==> config.mk <==
export PLATFORM = ihp-sg13g2
export DESIGN_NAME = ram_loader
export DESIGN_NICKNAME = d
export VERILOG_FILES = /design/src/rtl/ram_loader.sv
export SDC_FILE = /design/constraint.sdc
export NUM_CORES = 1
export LEC_CHECK = 0
export ABC_AREA = 1
export BUFFER_PORTS_ARGS = -buffer_cell sg13g2_buf_4
export CORE_MARGIN = 35
export CORE_UTILIZATION = 55
export CTS_CLUSTER_DIAMETER = 50
export DETAILED_ROUTE_END_ITERATION = 7
export PLACE_DENSITY = 0.8
export SETUP_SLACK_MARGIN = 0.1
export SLEW_MARGIN = 20
export SYNTH_ARGS = -nofsm -noshare
export SYNTH_HDL_FRONTEND = slang
export SYNTH_SLANG_ARGS = --single-unit
export TNS_END_PERCENT = 5
==> constraint.sdc <==
create_clock -name clk -period 1.68 [get_ports clk]
set_input_delay 0 -clock clk [delete_from_list [all_inputs] [get_ports clk]]
set_output_delay 0 -clock clk [all_outputs]
set_load 0.05 [all_outputs]
==> src/rtl/ram_loader.sv <==
// rtl/ram_loader.sv - bus initiator that fills main RAM from a byte stream and optionally verifies it
//
// Purpose:
//   Requests the RAM bus from the CPU through a hold handshake. Once granted, it
//   writes a byte stream into consecutive RAM addresses and keeps a mod-256
//   checksum. When VERIFY is non-zero it then reads the image back and compares
//   the read-back sum with the checksum. Finally it releases the bus and pulses done.
//
// Ports:
//   clk, rst_n          clock, asynchronous active-low reset
//   start, abort        begin a load (IDLE only) / cancel a load in progress
//   base_addr, length   first RAM address and byte count, latched on start
//   s_data/s_valid/s_ready  byte stream input with valid/ready handshake
//   hold_req, hold_ack  bus request to the CPU / bus granted by the CPU
//   ram_a, ram_din, ram_dout, ram_we, ram_ce  synchronous RAM port
//   busy, done, err, checksum  status outputs

module ram_loader #(
  parameter int VERIFY = 1,
  parameter int AW     = 15
) (
  input  logic          clk,
  input  logic          rst_n,
  input  logic          start,
  input  logic          abort,
  input  logic [AW-1:0] base_addr,
  input  logic [AW:0]   length,
  input  logic [7:0]    s_data,
  input  logic          s_valid,
  output logic          s_ready,
  output logic          hold_req,
  input  logic          hold_ack,
  output logic [AW-1:0] ram_a,
  output logic [7:0]    ram_din,
  input  logic [7:0]    ram_dout,
  output logic          ram_we,
  output logic          ram_ce,
  output logic          busy,
  output logic          done,
  output logic          err,
  output logic [7:0]    checksum
);

  // S_DRAIN is the tail of the read-back pass: no read is issued, only the
  // final byte returned by the RAM is captured and the sums are compared.
  typedef enum logic [2:0] {
    S_IDLE,
    S_HOLD,
    S_WRITE,
    S_VERIFY,
    S_DRAIN,
    S_FINISH
  } state_e;

  localparam logic [AW:0] REM_ONE = (AW+1)'(1);

  state_e        state_q, state_d;
  logic [AW-1:0] addr_q, addr_d;
  logic [AW-1:0] base_q, base_d;
  logic [AW:0]   rem_q, rem_d;
  logic [AW:0]   len_q, len_d;
  logic [7:0]    csum_q, csum_d;
  logic [7:0]    rsum_q, rsum_d;
  logic          err_q, err_d;
  logic          rd_pend_q, rd_pend_d;
  logic [7:0]    rsum_final;

  always_ff @(posedge clk or negedge rst_n) begin
    if (!rst_n) begin
      state_q   <= S_IDLE;
      addr_q    <= '0;
      base_q    <= '0;
      rem_q     <= '0;
      len_q     <= '0;
      csum_q    <= '0;
      rsum_q    <= '0;
      err_q     <= 1'b0;
      rd_pend_q <= 1'b0;
    end else begin
      state_q   <= state_d;
      addr_q    <= addr_d;
      base_q    <= base_d;
      rem_q     <= rem_d;
      len_q     <= len_d;
      csum_q    <= csum_d;
      rsum_q    <= rsum_d;
      err_q     <= err_d;
      rd_pend_q <= rd_pend_d;
    end
  end

  // In S_DRAIN the last read is always outstanding, so its data is added unconditionally.
  assign rsum_final = rsum_q + ram_dout;

  always_comb begin
    state_d   = state_q;
    addr_d    = addr_q;
    base_d    = base_q;
    rem_d     = rem_q;
    len_d     = len_q;
    csum_d    = csum_q;
    rsum_d    = rsum_q;
    err_d     = err_q;
    rd_pend_d = 1'b0;

    s_ready   = 1'b0;
    hold_req  = 1'b0;
    ram_a     = '0;
    ram_din   = '0;
    ram_we    = 1'b0;
    ram_ce    = 1'b0;
    done      = 1'b0;

    case (state_q)
      S_IDLE: begin
        // start outranks abort here; abort has no meaning while idle.
        if (start) begin
          base_d = base_addr;
          len_d  = length;
          addr_d = base_addr;
          rem_d  = length;
          csum_d = '0;
          rsum_d = '0;
          err_d  = 1'b0;
          if (length == '0) begin
            state_d = S_FINISH;
          end else begin
            state_d = S_HOLD;
          end
        end
      end

      S_HOLD: begin
        hold_req = 1'b1;
        if (abort) begin
          err_d   = 1'b1;
          state_d = S_FINISH;
        end else if (hold_ack) begin
          state_d = S_WRITE;
        end
      end

      S_WRITE: begin
        hold_req = 1'b1;
        // Abort and loss of the bus both end the load before any strobe this cycle.
        if (abort || !hold_ack) begin
          err_d   = 1'b1;
          state_d = S_FINISH;
        end else begin
          s_ready = 1'b1;
          if (s_valid) begin
            ram_ce  = 1'b1;
            ram_we  = 1'b1;
            ram_a   = addr_q;
            ram_din = s_data;
            csum_d  = csum_q + s_data;
            addr_d  = addr_q + 1'b1;
            rem_d   = rem_q - 1'b1;
            if (rem_q == REM_ONE) begin
              if (VERIFY != 0) begin
                addr_d  = base_q;
                rem_d   = len_q;
                rsum_d  = '0;
                state_d = S_VERIFY;
              end else begin
                state_d = S_FINISH;
              end
            end
          end
        end
      end

      S_VERIFY: begin
        hold_req = 1'b1;
        if (abort || !hold_ack) begin
          err_d   = 1'b1;
          state_d = S_FINISH;
        end else begin
          // Issue this cycle's read and fold in the data of the previous one.
          ram_ce    = 1'b1;
          ram_a     = addr_q;
          rd_pend_d = 1'b1;
          if (rd_pend_q) begin
            rsum_d = rsum_q + ram_dout;
          end
          addr_d = addr_q + 1'b1;
          rem_d  = rem_q - 1'b1;
          if (rem_q == REM_ONE) begin
            state_d = S_DRAIN;
          end
        end
      end

      S_DRAIN: begin
        hold_req = 1'b1;
        if (abort || !hold_ack) begin
          err_d   = 1'b1;
          state_d = S_FINISH;
        end else begin
          rsum_d = rsum_final;
          if (rsum_final != csum_q) begin
            err_d = 1'b1;
          end
          state_d = S_FINISH;
        end
      end

      S_FINISH: begin
        done    = 1'b1;
        state_d = S_IDLE;
      end

      default: begin
        state_d = S_IDLE;
      end
    endcase
  end

  assign busy     = (state_q != S_IDLE);
  assign err      = err_q;
  assign checksum = csum_q;

endmodule

# [Word-level counts from Yosys, hierarchy flattened]
# Index checks and enable logic that the tools add are counted.
[op_classes] addsub=4 n_reduce_logical=17 muxes=55 n_eq_ne=21
[op_table] operator="$mux W15" n=8
[op_table] operator="$mux W8" n=12
[op_table] operator="$mux W16" n=5
[op_table] operator="$pmux W16 S3" n=1
[op_table] operator="$pmux W15 S3" n=1
[op_table] operator="$pmux W8 S4" n=1
[op_table] operator="$pmux W15 S2" n=1
[op_table] operator="$mux W3" n=9
[op_table] operator="$add A8 B8 Y8" n=2
[op_table] operator="$eq A16 B1 Y1 const B" n=1
[op_table] operator="$logic_not A16 Y1" n=1
[op_table] operator="$ne A2 B2 Y1 const B" n=8
[op_table] operator="$pmux W8 S2" n=1
[op_table] operator="$sub A16 B1 Y16 const B" n=1
[op_table] operator="$add A15 B1 Y15 const B" n=1
[op_table] operator="$ne A3 B3 Y1 const B" n=5
[op_table] operator="$pmux W3 S5" n=1
[op_table] operator="$reduce_and A5 Y1" n=3
[op_table] operator="$mux W1" n=13
[op_table] operator="$ne A8 B8 Y1" n=1
[op_table] operator="$reduce_and A8 Y1" n=1
[op_table] operator="$reduce_bool A4 Y1" n=2
[op_table] operator="$eq A3 B2 Y1 const B" n=2
[op_table] operator="$eq A3 B3 Y1 const B" n=2
[op_table] operator="13 further kinds" n=14
[word_totals] elab_cells=106 out_inout_bits=38 regBits=83

# [Longest topological paths before layout]
# Gate-level depths: netlist (run 1).
[depth] depth_word=5 depth_mapped=19

# [Least setup slack after synthesis (run 1)]
# OpenSTA, ideal clock, no wires.
[synth_path] path_type="register to output" startpoint="register state_q[2]" endpoint="output port ram_a[10]" arrival_ps=1487 slack_ps=193 path_buffers=2 stages_incl_launch_ff=13 required_time_ps=1680 path_cell_list="dfrbpq_1 buf_8 nor2_2 inv_4 nor2_2 inv_2 o21ai_1 nor2_2 inv_1 nor2_2 nor2_2 buf_2 nor2_1"
[synth_via] elab_chain_cells=2 word_cells_on_any_way=3
[synth_rtl] element="start, declared" line="57" text="state_e state_q, state_d;"
[synth_rtl] element="start signal, assigned" line="80" text="state_q <= state_d;"
[synth_rtl] element="$eq A3 B2 Y1" line="114" text="case (state_q)"
[synth_rtl] element="$pmux W15 S2 (*)" line="114"
[synth_rtl] element="end, declared" line="33" text="output logic [AW-1:0] ram_a,"
# Every way passes the cells marked *; elsewhere a longest branch is shown, timed or not.

# [Worst setup path in the final report (run 1)]
[layout_path] startpoint="register rsum_q[0]" endpoint="register err_q (netlist: err)"
[layout_via] elab_chain_cells=4
[layout_rtl] element="start, declared" line="63" text="logic [7:0] rsum_q, rsum_d;"
[layout_rtl] element="start signal, assigned" line="86" text="rsum_q <= rsum_d;"
[layout_rtl] element="$add A8 B8 Y8" line="93" text="assign rsum_final = rsum_q + ram_dout;"
[layout_rtl] element="$ne A8 B8 Y1" line="201" text="if (rsum_final != csum_q) begin"
[layout_rtl] element="$ne A3 B3 Y1 (no source line)"
[layout_rtl] element="$reduce_and A5 Y1 (no source line)"
[layout_rtl] element="end signal, assigned" line="87" text="err_q <= err_d;"
[layout_rtl] element="end, declared" line="64" text="logic err_q, err_d;"
# Every way passes these cells.
# A chain may end at the register's enable or synchronous reset.

==> results.cfg, run 1 <==
[drt]
vias = 5116
drtPass1Iterations = 4
drc = 0
wire_per_inst_um = 26.3
wirelength_um = 22300
via_per_inst = 6.04
ant_nets = 0
drtIter0Drc = 355

[floorplanning]
dieArea_um2 = 38800
n_tap_cell = 0
die_w_um = 197
row_count = 32
num_io_pins = 91
die_h_um = 197
core_area_um2 = 15300
start_util_pct = 57.9

[grt]
grt_overflow_total = 0
grt_use_total_pct = 7.34
grt_max_degree = 17
grt_first_pass_wirelength_um = 33600
antenna_found_initial = 0
grt_pass1_vias = 5099

[clock_network]
clk_latency_ns = 0.34
h-tree-depth = 4
cts_tree = built
cts_buffer_depth = 2
cts_buffers = 17
ctsRootBufferMaster = buf_4
clock-sinks = 83
clk_pin_slew_ns = 0.04

[timing]
fin_crit_sh_pct = 95.2
final_max_slew_viol_count = 0
period_minus_slack_ns = 1.60
clock.fmax_mhz = 625
skew_ns = 0.00721
max_slew_margin_pct = 89.1
finalSetupViolCount = 0
drv_fanout = 1
hold-worst-slack_ns = 0.0172
finalHoldViolations = 0
worst_pin_slew_ns = 0.273
rsz0062_at_grt = yes

[hold_path]
hold_class = input port to register

[final_layout]
final_cell_area_um2 = 12100
areaGrowthSynthToFinish_pct = 36.8
antenna_cells = 0
fin_nets = 889
regArea_um2 = 4080
n_fill_cell = 609
multi_input_area_um2 = 4250
layout-drive-gt1-share_pct = 23.1

[place]
dpl.hpwl_um = 16400
place_congestion = 0.514
portBuffers = 90
place_area_um2 = 10400

[power_and_ir_drop]
power_leakage_nw = 309
pwr_density_cell_nw_per_um2 = 769
vdd_drop_max_mv = 15.0

[setup_path]
required_ns = 1.90
cpMostUsedCell = nand2_1
slowest_stage = dfrbpq_2
crit_chain = nand2_2, o21ai_1, nand2_1, nand2_2, nand2_1, nand2_1, nand2_1, nand2_1, nand2_1, nand2_2, nand2_2, nand3_1, nand3_1, nand2_1, nand2_2, nand2_2, nand2_1, nand2_1
start_kind = register
cp_max_fo = 3
worstSetupPathType = register to register
crit_arrival_ns = 1.82
path_buf_inv = 0
crit_family = simple AND/OR/NAND/NOR gates
end_kind = register
worst_path_largest_cell_delay_ns = 0.19

[synthesis]
syn_inst = 613
ys_seq_area_share_pct = 45.8
synth_seq_cells = 83
ys_types = 31
avgSynthCellArea_um2 = 14.5
synth_fp_nets = 666
synthesis.area_um2 = 8870
ys_warn_count = 1

[job]
cap_violations = 0

[run_status]
status = finished with violations
violations = fanout limit
per-layer routing:
layer   GRT usage [%]  routed length, um  up-vias
Metal5              0                 34        -
Metal2           18.8              12000     2367
Metal1              -                  -     2555
Metal4         0.0443                955        7
Metal3           11.3               9270      187
power breakdown:
part	switching, W	total, W	internal [W]
clock network	0.000538	0.00128	0.000742
registers	0.000395	0.00433	0.00393
logic	0.00221	0.00372	0.00151
total	0.00315	0.00933	0.00618
worst reg2reg max path, delay by kind of cell, from the launching register on:
kind,cells,stage delay (ns)
AOI/OAI and AO/OA,1,0.17
DFF,1,0.19
and+or+nand+nor,17,1.10
flip-flops by register name (all words and copies together) (netlist names):
register   cells
rd_pend_q      1
rsum_q         8
state_q        3
base_q        15
err            1
rem_q         16
len_q         16
addr_q        15
checksum       8
synthesized netlist by cell type:
library cell	number	share of area (%)
o21ai_1	67	6.8
buf_2	9	0.92
and2_1	2	0.20
nor2b_1	8	0.82
dfrbpq_1	83	46
nand4_1	2	0.25
nor2_1	44	3.6
nand2_1	104	8.5
a21oi_2	1	0.16
xor2_1	12	2.0
nor4_1	4	0.49
xnor2_1	18	2.9
nand3b_1	1	0.14
buf_4	1	0.16
nand2b_1	6	0.61
nor4_2	2	0.49
a22oi_1	22	2.7
nand2_2	14	1.7
a221oi_1	12	2.0
buf_1	10	0.82
nand3_1	30	3.1
inv_1	73	4.5
nor2_2	17	2.1
a21o_1	3	0.43
mux2_1	17	3.5
inv_4	1	0.12
inv_2	5	0.41
nor3_1	8	0.82
buf_8	1	0.27
and3_1	1	0.14
a21oi_1	35	3.6
metrics by stage:
stage	util (%)	setup TNS (ns)	setup slack, ns	cells	total power [W]
6_report	79.2	0	0.0803	847	0.00933
3_5_place_dp	67.9	0	0.0683	737	0.00763
5_1_grt	79.2	-0.0788	-0.0517	847	0.00983
3_3_place_gp	67.9	0	0.104	737	0.00752
2_1_floorplan	-	0	0.193	613	0.00657
4_1_cts	76.7	0	0.0889	821	0.00911
layout by cell type, fill, tap and decap left out, drive strengths merged:
| master | count |
|---|---|
| nand2b | 6 |
| nor4 | 6 |
| nand4 | 2 |
| dfrbpq | 83 |
| mux2 | 17 |
| o21ai | 67 |
| nand2 | 118 |
| a221oi | 12 |
| buf | 195 |
| dlygate4sd3 | 47 |
| a21oi | 36 |
| nand3b | 1 |
| nor2b | 8 |
| nand3 | 30 |
| xor2 | 12 |
| inv | 92 |
| xnor2 | 18 |
| and2 | 2 |
| nor3 | 8 |
| nor2 | 61 |
| a21o | 3 |
| and3 | 1 |
| a22oi | 22 |
cells by family after synthesis:
family                    Yosys count  synth area share (%)
buffers and inverters             100                  7.18
and+or+nand+nor                   243                  22.9
muxes                              17                  3.48
xor gates and xnor gates           30                  4.91
DFF                                83                  45.8
AOI/OAI and AO/OA                 140                  15.7
cell type report:
class | instances | area share (%)
Multi-Input combinational cell | 430 | 35.1
Sequential cell | 83 | 33.6
Timing Repair Buffer | 225 | 23.8
Inverter | 79 | 3.69
Clock buffer | 17 | 3.23
Clock inverter | 13 | 0.583
path summary, 6_finish.rpt:
path                                 from     endpoint  slack (ns)  depth (start not counted)
worst min register to register        err          err        0.29                          2
min in group asynchronous           rst_n   state_q[2]        0.24                          2
max in group asynchronous           rst_n    base_q[2]        0.81                          5
worst max-delay path            rsum_q[0]          err        0.08                         18
worst min-delay path            s_data[2]  checksum[3]        0.02                          5
worst max register to register  rsum_q[0]          err        0.08                         18
repair_timing:
item / CTS / global route
hold endpoints to repair: 76 / 0
pin swaps: 5 / 19
setup endpoints to repair: 26 / 47
hold buffers: 48 / 0
setup buffers: 6 / 27
gates resized for setup: 13 / 42
No activity file was read; power rests on OpenSTA's default activity.
==> inputs of run 2 (changes only) <==
--- a/config.mk
+++ b/config.mk
@@ -9,6 +9,7 @@
 export BUFFER_PORTS_ARGS = -buffer_cell sg13g2_buf_4
 export CORE_MARGIN = 35
 export CORE_UTILIZATION = 55
+export CTS_BUF_LIST = sg13g2_buf_2
 export CTS_CLUSTER_DIAMETER = 50
 export DETAILED_ROUTE_END_ITERATION = 7
 export PLACE_DENSITY = 0.8
==> results.cfg, run 2 (synthesis gave the netlist of run 1 again) <==
[final_layout]
reg_top3 = len_q: 16 flops, rem_q: 16 flops
n_fill_cell = 619
fin_nets = 889
antenna_cells = 0
final_cell_mix = 91 x nand2_1, 81 x inv_1, 74 x buf_4, 72 x dfrbpq_1
layout-drive-gt1-share_pct = 25.6
areaGrowthSynthToFinish_pct = 36.3
final_common_cell = nand2_1

[floorplanning]
n_tap_cell = 0
row_count = 32
dieArea_um2 = 38800
die_w_um = 197
die_h_um = 197
start_util_pct = 57.9
core_area_um2 = 15300
num_io_pins = 91

[drt]
wirelength_metal2_um = 11900
drc = 0
drtPass1Iterations = 4
route.metal4.wl_um = 1060
ant_nets = 0
vias = 5066
wl_metal3_um = 9070
wire_per_inst_um = 26.1
via_per_inst = 5.98
wirelength_um = 22100
drtIter0Drc = 240

[timing]
max_slew_margin_pct = 89.3
fin_crit_sh_pct = 96.4
finalSetupTns_ns = 0
period_minus_slack_ns = 1.62
finalSetupViolCount = 0
finalHoldViolations = 0
clock.fmax_mhz = 618
final_max_slew_viol_count = 0
worst_pin_slew_ns = 0.268
drv_fanout = 1
rsz0062_at_grt = yes
skew_ns = 0.0146
hold-worst-slack_ns = 0.0567

[grt]
grt_first_pass_wirelength_um = 32800
grt_overflow_total = 0
grt_max_degree = 17
grt_busiest_layer = Metal2
antenna_found_initial = 0
grt_pass1_vias = 5063
grt_use_total_pct = 7.16
grt.metal3_usage_pct = 11.1
use_metal4_pct = 0
grtUsagemetal2_pct = 18.2

[hold_path]
hp-start = ram_dout[7]
hold_class = input port to register
min_delay_path_depth = 5
min_to = rsum_q[7]

[clock_network]
clk_latency_ns = 0.34
ctsRootBufferMaster = buf_2
cts_buffers = 17
clk_pin_slew_ns = 0.07
cts_tree = built
h-tree-depth = 4
cts_buffer_depth = 2
clock-sinks = 83

[setup_path]
start_kind = register
r2r_slack_ns = 0.06
timing.rr.end = err
worstSetupPathType = register to register
end_kind = register
cp_max_fo = 3
r2r-start = rsum_q[0]
required_ns = 1.90
reg2regPathDepth = 18
crit_arrival_ns = 1.84

[place]
dpl.hpwl_um = 16400
place_congestion = 0.514
portBuffers = 90

[job]
cap_violations = 0

[power_and_ir_drop]
power_leakage_nw = 306
pwr_density_cell_nw_per_um2 = 731
vdd_drop_max_mv = 10.3

[run_status]
status = finished with violations
violations = fanout limit
-- run 2: cell count changes in the layout (fill, tap and decap cells not counted), moves of 5 or more --
cell    delta
buf_8      -7
buf_1      -5
buf_2     +19
buf_4     -10
nor2_2    +10
nor2_1    -10
-- run 2: final cells by class --
type / instances / area [um2] / share of cell area, %
Sequential cell: 83 / 4090 / 33.8
Clock buffer: 17 / 154 / 1.27
Multi-Input combinational cell: 430 / 4300 / 35.5
Inverter: 79 / 454 / 3.75
Timing Repair Buffer: 225 / 3030 / 25.1
Clock inverter: 13 / 70.8 / 0.585
-- run 2: stage by stage --
step | worst slack [ns] | power, W | instances | utilization (%) | area, um2
2_1_floorplan | 0.193 | 0.00657 | 613 | - | 8870
4_1_cts | 0.0838 | 0.00848 | 824 | 75.4 | 11600
3_3_place_gp | 0.104 | 0.00752 | 737 | 67.9 | 10400
3_5_place_dp | 0.0683 | 0.00763 | 737 | 67.9 | 10400
5_1_grt | -0.0760 | 0.00934 | 847 | 78.9 | 12100
6_report | 0.0609 | 0.00885 | 847 | 78.9 | 12100
-- run 2: layer usage --
| layer | part of all wire, % | vias up |
|---|---|---|
| Metal5 | 0.068 | - |
| Metal4 | 4.8 | 2 |
| Metal3 | 41 | 206 |
| Metal2 | 54 | 2306 |
| Metal1 | - | 2552 |
-- run 2: power by group --
group,internal (W),total (W),switching (W)
Sequential,0.00391,0.00429,0.000383
Combinational,0.00162,0.00386,0.00225
Clock,0.000221,0.000690,0.000469
Total,0.00575,0.00885,0.00310
-- run 2: critical path: stages, from the launching register on --
cell and delay [ns]:
dfrbpq_2 0.21, nand2_2 0.06, o21ai_1 0.18, nand2_1 0.12, nand2_2 0.06, nand2_2 0.06
nand2_2 0.05, nand2_1 0.06, nand2_1 0.07, nand2_1 0.08, nand2_2 0.05, nand2_2 0.07
nand3_1 0.07, nand3_1 0.09, nand2_1 0.06, nand2_2 0.10, nand2_2 0.05, nand2_2 0.04
nand2_1 0.03
-- run 2: how the worst max path moves through the flow --
stage                from   endpoint  slack (ns)  cells after the start
2_1_floorplan  state_q[2]  ram_a[10]        0.19                     12
3_3_place_gp    rsum_q[0]        err        0.10                     17
3_5_place_dp    rsum_q[0]        err        0.07                     15
4_1_cts         rsum_q[1]        err        0.08                     17
5_1_grt         rsum_q[0]        err       -0.08                     17
6_report        rsum_q[0]        err        0.06                     18
-- run 2: timing repair --
item / CTS / global route
endpoints found under the setup margin: 25 / 48
gates resized for setup: 13 / 73
hold endpoints to repair: 82 / 1
pin swaps: 5 / 16
setup buffers: 9 / 22
hold buffers: 48 / 1
==> inputs of run 3 (changes only) <==
--- a/config.mk
+++ b/config.mk
@@ -7,11 +7,13 @@
 export LEC_CHECK = 0
 export ABC_AREA = 1
 export BUFFER_PORTS_ARGS = -buffer_cell sg13g2_buf_4
+export CAP_MARGIN = 20
 export CORE_MARGIN = 35
 export CORE_UTILIZATION = 55
 export CTS_BUF_LIST = sg13g2_buf_2
 export CTS_CLUSTER_DIAMETER = 50
 export DETAILED_ROUTE_END_ITERATION = 7
+export MAX_ROUTING_LAYER = Metal4
 export PLACE_DENSITY = 0.8
 export SETUP_SLACK_MARGIN = 0.1
 export SLEW_MARGIN = 20
==> results.cfg, run 3 (synthesis gave the netlist of run 1 again) <==
[drt]
ant_nets = 0
drc = 0
drtPass1Iterations = 5
wirelength_metal2_um = 11800
vias = 5013
wirelength_um = 21800
route.metal4.wl_um = 886
via_per_inst = 5.95
wire_per_inst_um = 25.9
drtIter0Drc = 254
wl_metal3_um = 9080

[grt]
grt_use_total_pct = 9.85
grt_max_degree = 17
grt_first_pass_wirelength_um = 32900
antenna_found_initial = 0
grt_pass1_vias = 5107
grt_overflow_total = 0

[timing]
rsz0062_at_grt = yes
setup_slack_ns = 0.107
final_max_slew_viol_count = 0
skew_ns = 0.0156
clock.fmax_mhz = 636
finalHoldViolations = 0
period_minus_slack_ns = 1.57
worst_pin_slew_ns = 0.271
drv_fanout = 1
max_slew_margin_pct = 89.2
finalSetupViolCount = 0
fin_crit_sh_pct = 93.6

[final_layout]
stdcell_count = 842
areaGrowthSynthToFinish_pct = 35.9
antenna_cells = 0
final_cell_mix = 91 x nand2_1, 81 x inv_1, 74 x buf_4, 72 x dfrbpq_1, 67 x o21ai_1
fin_nets = 884
finish.utilization_pct = 78.7
n_fill_cell = 620
final_common_cell = nand2_1
reg_top3 = len_q: 16 flops, rem_q: 16 flops
layout-drive-gt1-share_pct = 25.9
final_cell_area_um2 = 12100

[floorplanning]
die_h_um = 197
n_tap_cell = 0
row_count = 32
start_util_pct = 57.9
core_area_um2 = 15300
dieArea_um2 = 38800
die_w_um = 197
num_io_pins = 91

[clock_network]
cts_buffers = 17
clock-sinks = 83
clk_pin_slew_ns = 0.08
h-tree-depth = 4
ctsRootBufferMaster = buf_2
cts_buffer_depth = 2
cts_tree = built
clk_latency_ns = 0.34

[setup_path]
slowest_stage = dlygate4sd3_1
required_ns = 1.89
cpMostUsedCell = nor2_2
crit_chain = nor2_2, inv_2, nor2_2, nand2b_1, o21ai_1, nor2_2, inv_2, nor2_2, buf_4, and2_1, o21ai_1, dlygate4sd3_1, o21ai_1
crit_family = buffers and inverters
worstSetupPathType = register to register
cp_max_fo = 6
worst_path_largest_cell_delay_ns = 0.39
end_kind = register
start_kind = register
worstSetupStartpoint = state_q[1]
r2r-start = state_q[1]
path_buf_inv = 4
crit_arrival_ns = 1.79

[power_and_ir_drop]
vdd_drop_max_mv = 10.9
pwr_density_cell_nw_per_um2 = 732
power_leakage_nw = 309
power_w = 0.00882

[place]
dp_slack_ns = 0.0683
placed_cells = 737
portBuffers = 90
place_congestion = 0.636
dpl.hpwl_um = 16400
place_area_um2 = 10400

[run_status]
status = finished with violations
violations = fanout limit

[job]
cap_violations = 0

[hold_path]
hold_class = input port to register
hp-start = ram_dout[2]
[run 3: final timing paths]
kind                                     to  slack (ns)  cells past startpoint
worst min register to register          err        0.30                      2
worst max register to register  checksum[3]        0.11                     13
max in group asynchronous         base_q[2]        0.78                      5
min in group asynchronous        state_q[2]        0.25                      2
worst min-delay path              rsum_q[2]        0.05                      4
worst max-delay path            checksum[3]        0.11                     13
[run 3: timing repair]
| action | in CTS | in global routing |
|---|---|---|
| endpoints found under the setup margin | 25 | 48 |
| pin swaps | 5 | 16 |
| gates resized for setup | 13 | 73 |
| endpoints found under the hold margin | 82 | 1 |
| hold buffers | 48 | 1 |
| setup buffers | 9 | 17 |
[run 3: per-layer routing]
metal | up-vias | global-route usage [%] | share of wire, %
Metal1 | 2545 | - | -
Metal3 | 177 | 11.3 | 42
Metal4 | 0 | 0.0996 | 4.1
Metal2 | 2291 | 17.8 | 54
Metal5 | - | - | 0
[run 3: area by class of cell]
cell class	count	area, um2	share of cell area (%)
inverter	79	454	3.76
timing repair buffer	220	3000	24.9
clock buffer	17	154	1.28
clock inverter	13	70.8	0.587
multi-input combinational	430	4300	35.6
sequential	83	4090	33.9
[run 3: metrics by stage]
stage	hold slack [ns]	TNS, ns
after floorplan	0.0970	0
after global placement	0.197	0
after detailed placement	0.201	0
after CTS	0.00703	0
after global routing	0.0145	-0.0162
final	0.0501	0
[run 3: where the power goes]
| group | internal (W) | switching [W] |
|---|---|---|
| logic | 0.00161 | 0.00223 |
| clock network | 0.000221 | 0.000466 |
| registers | 0.00391 | 0.000383 |
| total | 0.00574 | 0.00308 |
[run 3: tightest hold or removal path, cell delays in order]
cell and delay, ns:
buf_4 0.06, xor2_1 0.08, xnor2_1 0.12, o21ai_1 0.07
